`src/rtl/nibble_serial_subtractor_pkg.sv`:
```
// Shared definitions for the nibble-serial subtractor: state encoding,
// slice width and the nibble index width helper.
package nibble_serial_subtractor_pkg;

    localparam int NIBBLE_W = 4;

    typedef enum logic [1:0] {
        ST_IDLE = 2'd0,
        ST_RUN  = 2'd1,
        ST_DONE = 2'd2
    } state_e;

    // Width of the nibble index; never narrower than one bit.
    function automatic int idx_width(input int nibbles);
        return (nibbles > 1) ? $clog2(nibbles) : 1;
    endfunction

endpackage

```
`src/rtl/nibble_serial_subtractor_lookahead.sv`:
```
// sub_lookahead_4bit: combinational 4-bit a + ~b + c_in slice with
// generate/propagate carry lookahead. c3 is the carry into bit 3, which the
// top uses to form the signed overflow flag on the most significant nibble.
module sub_lookahead_4bit
    import nibble_serial_subtractor_pkg::*;
(
    input  logic [NIBBLE_W-1:0] a,
    input  logic [NIBBLE_W-1:0] b,
    input  logic                c_in,
    output logic [NIBBLE_W-1:0] s,
    output logic                c_out,
    output logic                c3
);

    logic [NIBBLE_W-1:0] g;
    logic [NIBBLE_W-1:0] p;
    logic [NIBBLE_W:0]   c;

    // Per-bit generate/propagate against the inverted subtrahend.
    for (genvar gi = 0; gi < NIBBLE_W; gi++) begin : g_gp
        assign g[gi] = a[gi] & ~b[gi];
        assign p[gi] = a[gi] ^ ~b[gi];
    end

    // Flattened lookahead carries: each depends only on g, p and c_in.
    always_comb begin
        c[0] = c_in;
        c[1] = g[0] | (p[0] & c_in);
        c[2] = g[1] | (p[1] & g[0]) | (p[1] & p[0] & c_in);
        c[3] = g[2] | (p[2] & g[1]) | (p[2] & p[1] & g[0])
             | (p[2] & p[1] & p[0] & c_in);
        c[4] = g[3] | (p[3] & g[2]) | (p[3] & p[2] & g[1])
             | (p[3] & p[2] & p[1] & g[0]) | (p[3] & p[2] & p[1] & p[0] & c_in);
    end

    assign s     = p ^ c[NIBBLE_W-1:0];
    assign c_out = c[4];
    assign c3    = c[3];

endmodule

```
`src/rtl/nibble_serial_subtractor.sv`:
```
// nibble_serial_subtractor: WIDTH-bit a - b - borrow_in computed one nibble
// per clock through a single lookahead slice, with the carry (inverted
// borrow) chained between cycles. Valid/ready handshakes on both sides.
// Optional feature macro: SUB_OVF_FLAG_EN adds the signed overflow port ovf.
module nibble_serial_subtractor
    import nibble_serial_subtractor_pkg::*;
#(
    parameter int WIDTH = 16
) (
    input  logic             clk,
    input  logic             rst,
    input  logic             in_valid,
    output logic             in_ready,
    input  logic [WIDTH-1:0] a,
    input  logic [WIDTH-1:0] b,
    input  logic             borrow_in,
    output logic             out_valid,
    input  logic             out_ready,
    output logic [WIDTH-1:0] d,
    output logic             borrow_out,
    output logic             zero
`ifdef SUB_OVF_FLAG_EN
    ,
    output logic             ovf
`endif
);

    localparam int NIBBLES = WIDTH / NIBBLE_W;
    localparam int IDX_W   = idx_width(NIBBLES);

    state_e               state_q, state_d;
    logic [WIDTH-1:0]     a_q, b_q, d_q, d_d;
    logic                 c_q;
    logic [IDX_W-1:0]     idx_q;
    logic                 borrow_q, zero_q;
    logic                 last_nib;

    logic [NIBBLE_W-1:0]  a_nib [NIBBLES];
    logic [NIBBLE_W-1:0]  b_nib [NIBBLES];
    logic [NIBBLE_W-1:0]  sum_nib;
    logic                 c_out;

    // Split the latched operands into nibbles so the slice input is a mux.
    for (genvar gi = 0; gi < NIBBLES; gi++) begin : g_nib
        assign a_nib[gi] = a_q[gi*NIBBLE_W +: NIBBLE_W];
        assign b_nib[gi] = b_q[gi*NIBBLE_W +: NIBBLE_W];
    end

    assign last_nib = (idx_q == IDX_W'(NIBBLES - 1));

`ifdef SUB_OVF_FLAG_EN
    logic c3;
    logic ovf_q;

    sub_lookahead_4bit u_slice (
        .a     (a_nib[idx_q]),
        .b     (b_nib[idx_q]),
        .c_in  (c_q),
        .s     (sum_nib),
        .c_out (c_out),
        .c3    (c3)
    );
`else
    sub_lookahead_4bit u_slice (
        .a     (a_nib[idx_q]),
        .b     (b_nib[idx_q]),
        .c_in  (c_q),
        .s     (sum_nib),
        .c_out (c_out),
        .c3    ()
    );
`endif

    // Merge the freshly computed nibble into the running difference.
    always_comb begin
        d_d = d_q;
        for (int i = 0; i < NIBBLES; i++) begin
            if (idx_q == IDX_W'(i)) begin
                d_d[i*NIBBLE_W +: NIBBLE_W] = sum_nib;
            end
        end
    end

    // State register.
    always_ff @(posedge clk or posedge rst) begin
        if (rst) begin
            state_q <= ST_IDLE;
        end else begin
            state_q <= state_d;
        end
    end

    // Next-state logic: accept in IDLE, step nibbles in RUN, hold in DONE.
    always_comb begin
        state_d = state_q;
        unique case (state_q)
            ST_IDLE: if (in_valid)  state_d = ST_RUN;
            ST_RUN:  if (last_nib)  state_d = ST_DONE;
            ST_DONE: if (out_ready) state_d = ST_IDLE;
            default:                state_d = ST_IDLE;
        endcase
    end

    // Handshake outputs are decoded from the state register only.
    always_comb begin
        in_ready  = (state_q == ST_IDLE);
        out_valid = (state_q == ST_DONE);
    end

    // Datapath: latch operands on accept, chain the carry through RUN and
    // capture the flags on the final nibble; everything holds in DONE.
    always_ff @(posedge clk or posedge rst) begin
        if (rst) begin
            a_q      <= '0;
            b_q      <= '0;
            d_q      <= '0;
            c_q      <= 1'b0;
            idx_q    <= '0;
            borrow_q <= 1'b0;
            zero_q   <= 1'b0;
`ifdef SUB_OVF_FLAG_EN
            ovf_q    <= 1'b0;
`endif
        end else begin
            if (state_q == ST_IDLE && in_valid) begin
                a_q   <= a;
                b_q   <= b;
                c_q   <= ~borrow_in;
                idx_q <= '0;
            end else if (state_q == ST_RUN) begin
                d_q <= d_d;
                c_q <= c_out;
                if (last_nib) begin
                    idx_q    <= '0;
                    borrow_q <= ~c_out;
                    zero_q   <= (d_d == '0);
`ifdef SUB_OVF_FLAG_EN
                    ovf_q    <= c3 ^ c_out;
`endif
                end else begin
                    idx_q <= idx_q + 1'b1;
                end
            end
        end
    end

    assign d          = d_q;
    assign borrow_out = borrow_q;
    assign zero       = zero_q;
`ifdef SUB_OVF_FLAG_EN
    assign ovf        = ovf_q;
`endif

endmodule
```
`config.mk`:
```
export PLATFORM = asap7
export DESIGN_NAME = nibble_serial_subtractor
export DESIGN_NICKNAME = d
export VERILOG_FILES = /design/src/rtl/nibble_serial_subtractor_pkg.sv /design/src/rtl/nibble_serial_subtractor_lookahead.sv /design/src/rtl/nibble_serial_subtractor.sv
export SDC_FILE = /design/constraint.sdc
export NUM_CORES = 1
export LEC_CHECK = 0
export BUFFER_PORTS_ARGS = -buffer_cell BUFx2_ASAP7_75t_R
export CAP_MARGIN = 20
export CORE_MARGIN = 1
export CORE_UTILIZATION = 55
export CORNER = TC
export CTS_CLUSTER_SIZE = 14
export DETAILED_ROUTE_END_ITERATION = 6
export HOLD_SLACK_MARGIN = 5.0
export PLACE_DENSITY_LB_ADDON = 0.12
export SLEW_MARGIN = 30
export SYNTH_ARGS = -nofsm -noshare
export SYNTH_HDL_FRONTEND = slang
export SYNTH_HIERARCHICAL = 1
export SYNTH_MINIMUM_KEEP_SIZE = 0
export SYNTH_SLANG_ARGS = --single-unit
```
`constraint.sdc`:
```
# times in ps, capacitances in fF
create_clock -name clk -period 1420 [get_ports clk]
set_clock_uncertainty 5 [all_clocks]
set_input_delay 355 -clock clk [delete_from_list [all_inputs] [get_ports clk]]
set_output_delay 355 -clock clk [all_outputs]
set_load 1 [all_outputs]
```
==> results.toml <==
[sta]
maxSlewHeadroom_pct = 44.54
setup_viol = 0
worst_slew_pin_slew_ps = 177.5
fin_tns_setup_ps = 0
fin_crit_sh_pct = 40.58
fmax_ghz = 1.735
report.final.slew_viol_count = 0
rsz0062_at_grt = "false"
final_hold_viol_count = 0
fin_crit_ps = 576.2

[global_route]
grt_pass1_vias = 2931
grt_util_m4_pct = 2.541
grt_util_m2_pct = 17.73
grt-busiest-layer = "M2"
grt_overflow_total = 0
m3_usage_pct = 16.69
grt_pass1_wl_um = 1288
grtUsageTotal_pct = 8.156
grt_max_degree = 57

[die]
initial_utilization_pct = 56.96
boundaryPins = 57
die_h_um = 10.90
die-width_um = 10.90
rows = 32
core_area_um2 = 76.52
dieArea_um2 = 118.8

[layout]
post_route_cells_drive_above_1_share_pct = 38.05
nets = 449
diodes = 0
final_cell_mix = "BUFx2 (62), DFFASRHQNx1 (55), TIEHIx1 (55)"
final_common_cell = "BUFx2"
nFillCells = 447
area_growth_pct = 18.57

[detailed_routing]
drc_errors = 0
route.m4.wl_um = 75
wl_um = 768
antenna_left = 0
wl_m3_um = 392
initialDrtViolationCount = 87
firstDrtPassIters = 4
wl_per_cell_um = 1.620
drt-m2-wl_um = 265
num_vias = 2957
vias_per_cell = 6.238

[critical_path]
worstPathMaxFanout = 18
crit_chain = "INVx1 > OA211x2 > AO21x1 > INVx2 > FAx1 > MAJx2 > MAJx2 > XNOR2x1 > OR3x1 > OR5x1 > OR5x1 > OAI22x1"
endpoint_kind = "flip-flop"
crit_path_start_kind = "flip-flop"
critPathArrivalTime_ps = 608
slowest_delay_ps = 120
cp_num_buf_inv = 2
crit_required_ps = 1452
path_class = "reg -> reg"
cpMaxStageDelayCell = "DFFASRHQNx1"
critical_path.top_delay_family = "simple AND/OR/NAND/NOR gates"

[cts]
ctsHoldBuffers = 0
cts_tree = "built"
h-tree-depth = 2
post-cts-setup-buffer-count = 0
postCtsResizedCells = 0
clk_pin_slew_worst_paths_ps = 45
cts_root_buffer = "BUFx2"
cts_inserted_buffers = 5
clk_latency_ps = 58
cts_buffer_depth = 2
cts_sinks = 55

[flow_run]
max-cap-violations = 0

[logic_synthesis]
netlist_instances = 308
netlist.area_leader.share_pct = 47.84
yosysTopAreaCell = "DFFASRHQNx1"
synth_cell_type_count = 28
ys_warn_count = 33
ys_seq_area_share_pct = 47.84
ys_seq_elements = 55
yosys-top-cells-area = "DFFASRHQNx1 (48%), OA21x2 (11%), NAND2x1 (9.8%)"
syn_avg_cell_area_um2 = 0.1415
synth_area_um2 = 43.58

[hold_path]
hold_class = "reg -> reg"

[placement]
hpwlAfterDp_um = 596.1
gp_congestion = 0.5499
portBuffers = 56

[run_status]
status = "finished, final reports clean"
[flip-flops by register name, indices dropped and copies added (netlist names)]
signal and count:
state_q 2, zero 1, idx_q 2, borrow_out 1, c_q 1, b_q 16
d 16, a_q 16
[cells by family (layout without fill, tap and decap cells)]
logic type	after synthesis	in the layout	synth area share, %
AO/OA/AOI/OAI	92	92	22.15
AND/OR/NAND/NOR	89	89	18.23
buffers and inverters	59	107	7.427
flip-flops	55	55	47.84
adder cells (fa/ha/maj)	6	6	1.974
XOR/XNOR	6	6	2.275
other	1	55	0.1004
[worst reg2reg max path: stages, from the launching register on]
cell and delay (ps):
DFFASRHQNx1 120, INVx1 61, OA211x2 59, AO21x1 25
INVx2 14, FAx1 26, MAJx2 36, MAJx2 29
XNOR2x1 34, OR3x1 36, OR5x1 46, OR5x1 50
OAI22x1 17
[worst paths after layout]
kind	startpoint	end	slack (ps)	cells after the start
max	idx_q[1]$_DFFE_PP0P_	zero$_DFFE_PP0P_	844	12
min reg2reg	zero$_DFFE_PP0P_	zero$_DFFE_PP0P_	52	1
min in group asynchronous	rst	d[3]$_DFFE_PP0P_	301	2
min	zero$_DFFE_PP0P_	zero$_DFFE_PP0P_	52	1
max reg2reg	idx_q[1]$_DFFE_PP0P_	zero$_DFFE_PP0P_	844	12
max in group asynchronous	rst	b_q[15]$_DFFE_PP0P_	1015	4
[routing by layer]
metal	part of all wire, %	up-vias
M1	-	1144
M2	35	1589
M3	51	187
M4	9.8	37
M5	4.6	0
M6	0	0
M7	0	-
[synthesized netlist by cell type]
| cell | instances |
|---|---|
| AND2x2 | 2 |
| AND2x4 | 1 |
| AND3x1 | 2 |
| AND4x1 | 1 |
| AO21x1 | 20 |
| AO221x1 | 4 |
| AO22x1 | 1 |
| AOI22x1 | 1 |
| BUFx2 | 14 |
| BUFx3 | 4 |
| DFFASRHQNx1 | 55 |
| FAx1 | 1 |
| INVx1 | 36 |
| INVx2 | 5 |
| MAJx2 | 5 |
| NAND2x1 | 49 |
| NOR2x1 | 7 |
| OA211x2 | 8 |
| OA21x2 | 47 |
| OAI21x1 | 10 |
| OAI22x1 | 1 |
| OR2x2 | 17 |
| OR3x1 | 7 |
| OR5x1 | 3 |
| TIEHIx1 | 1 |
| XNOR2x1 | 2 |
| XNOR2x2 | 3 |
| XOR2x2 | 1 |
[area by class of cell]
| cell class | instances | area (um^2) | area share, % |
|---|---|---|---|
| Inverter | 41 | 1.881 | 3.640 |
| Tap cell | 64 | 1.866 | 3.612 |
| Multi-Input combinational cell | 193 | 19.45 | 37.64 |
| Clock buffer | 6 | 0.4374 | 0.8465 |
| Timing Repair Buffer | 60 | 4.782 | 9.255 |
| Sequential cell | 55 | 20.85 | 40.35 |
| Tie cell | 55 | 2.406 | 4.656 |
[through the flow]
step | cells | util [%] | worst slack [ps] | area (um^2) | hold slack, ps
5_1_grt | 474 | 67.53 | 826.8 | 51.67 | 54.26
2_1_floorplan | 362 | - | 900.0 | 45.94 | 50.10
3_5_place_dp | 468 | 66.96 | 853.8 | 51.23 | 53.69
3_3_place_gp | 466 | 66.27 | 861.1 | 50.71 | 52.42
6_report | 474 | 67.53 | 843.8 | 51.67 | 51.95
4_1_cts | 474 | 67.53 | 845.7 | 51.67 | 51.34
Power is not shown: default switching activity piles up to over one toggle a cycle in this logic, so the estimate is an artifact.
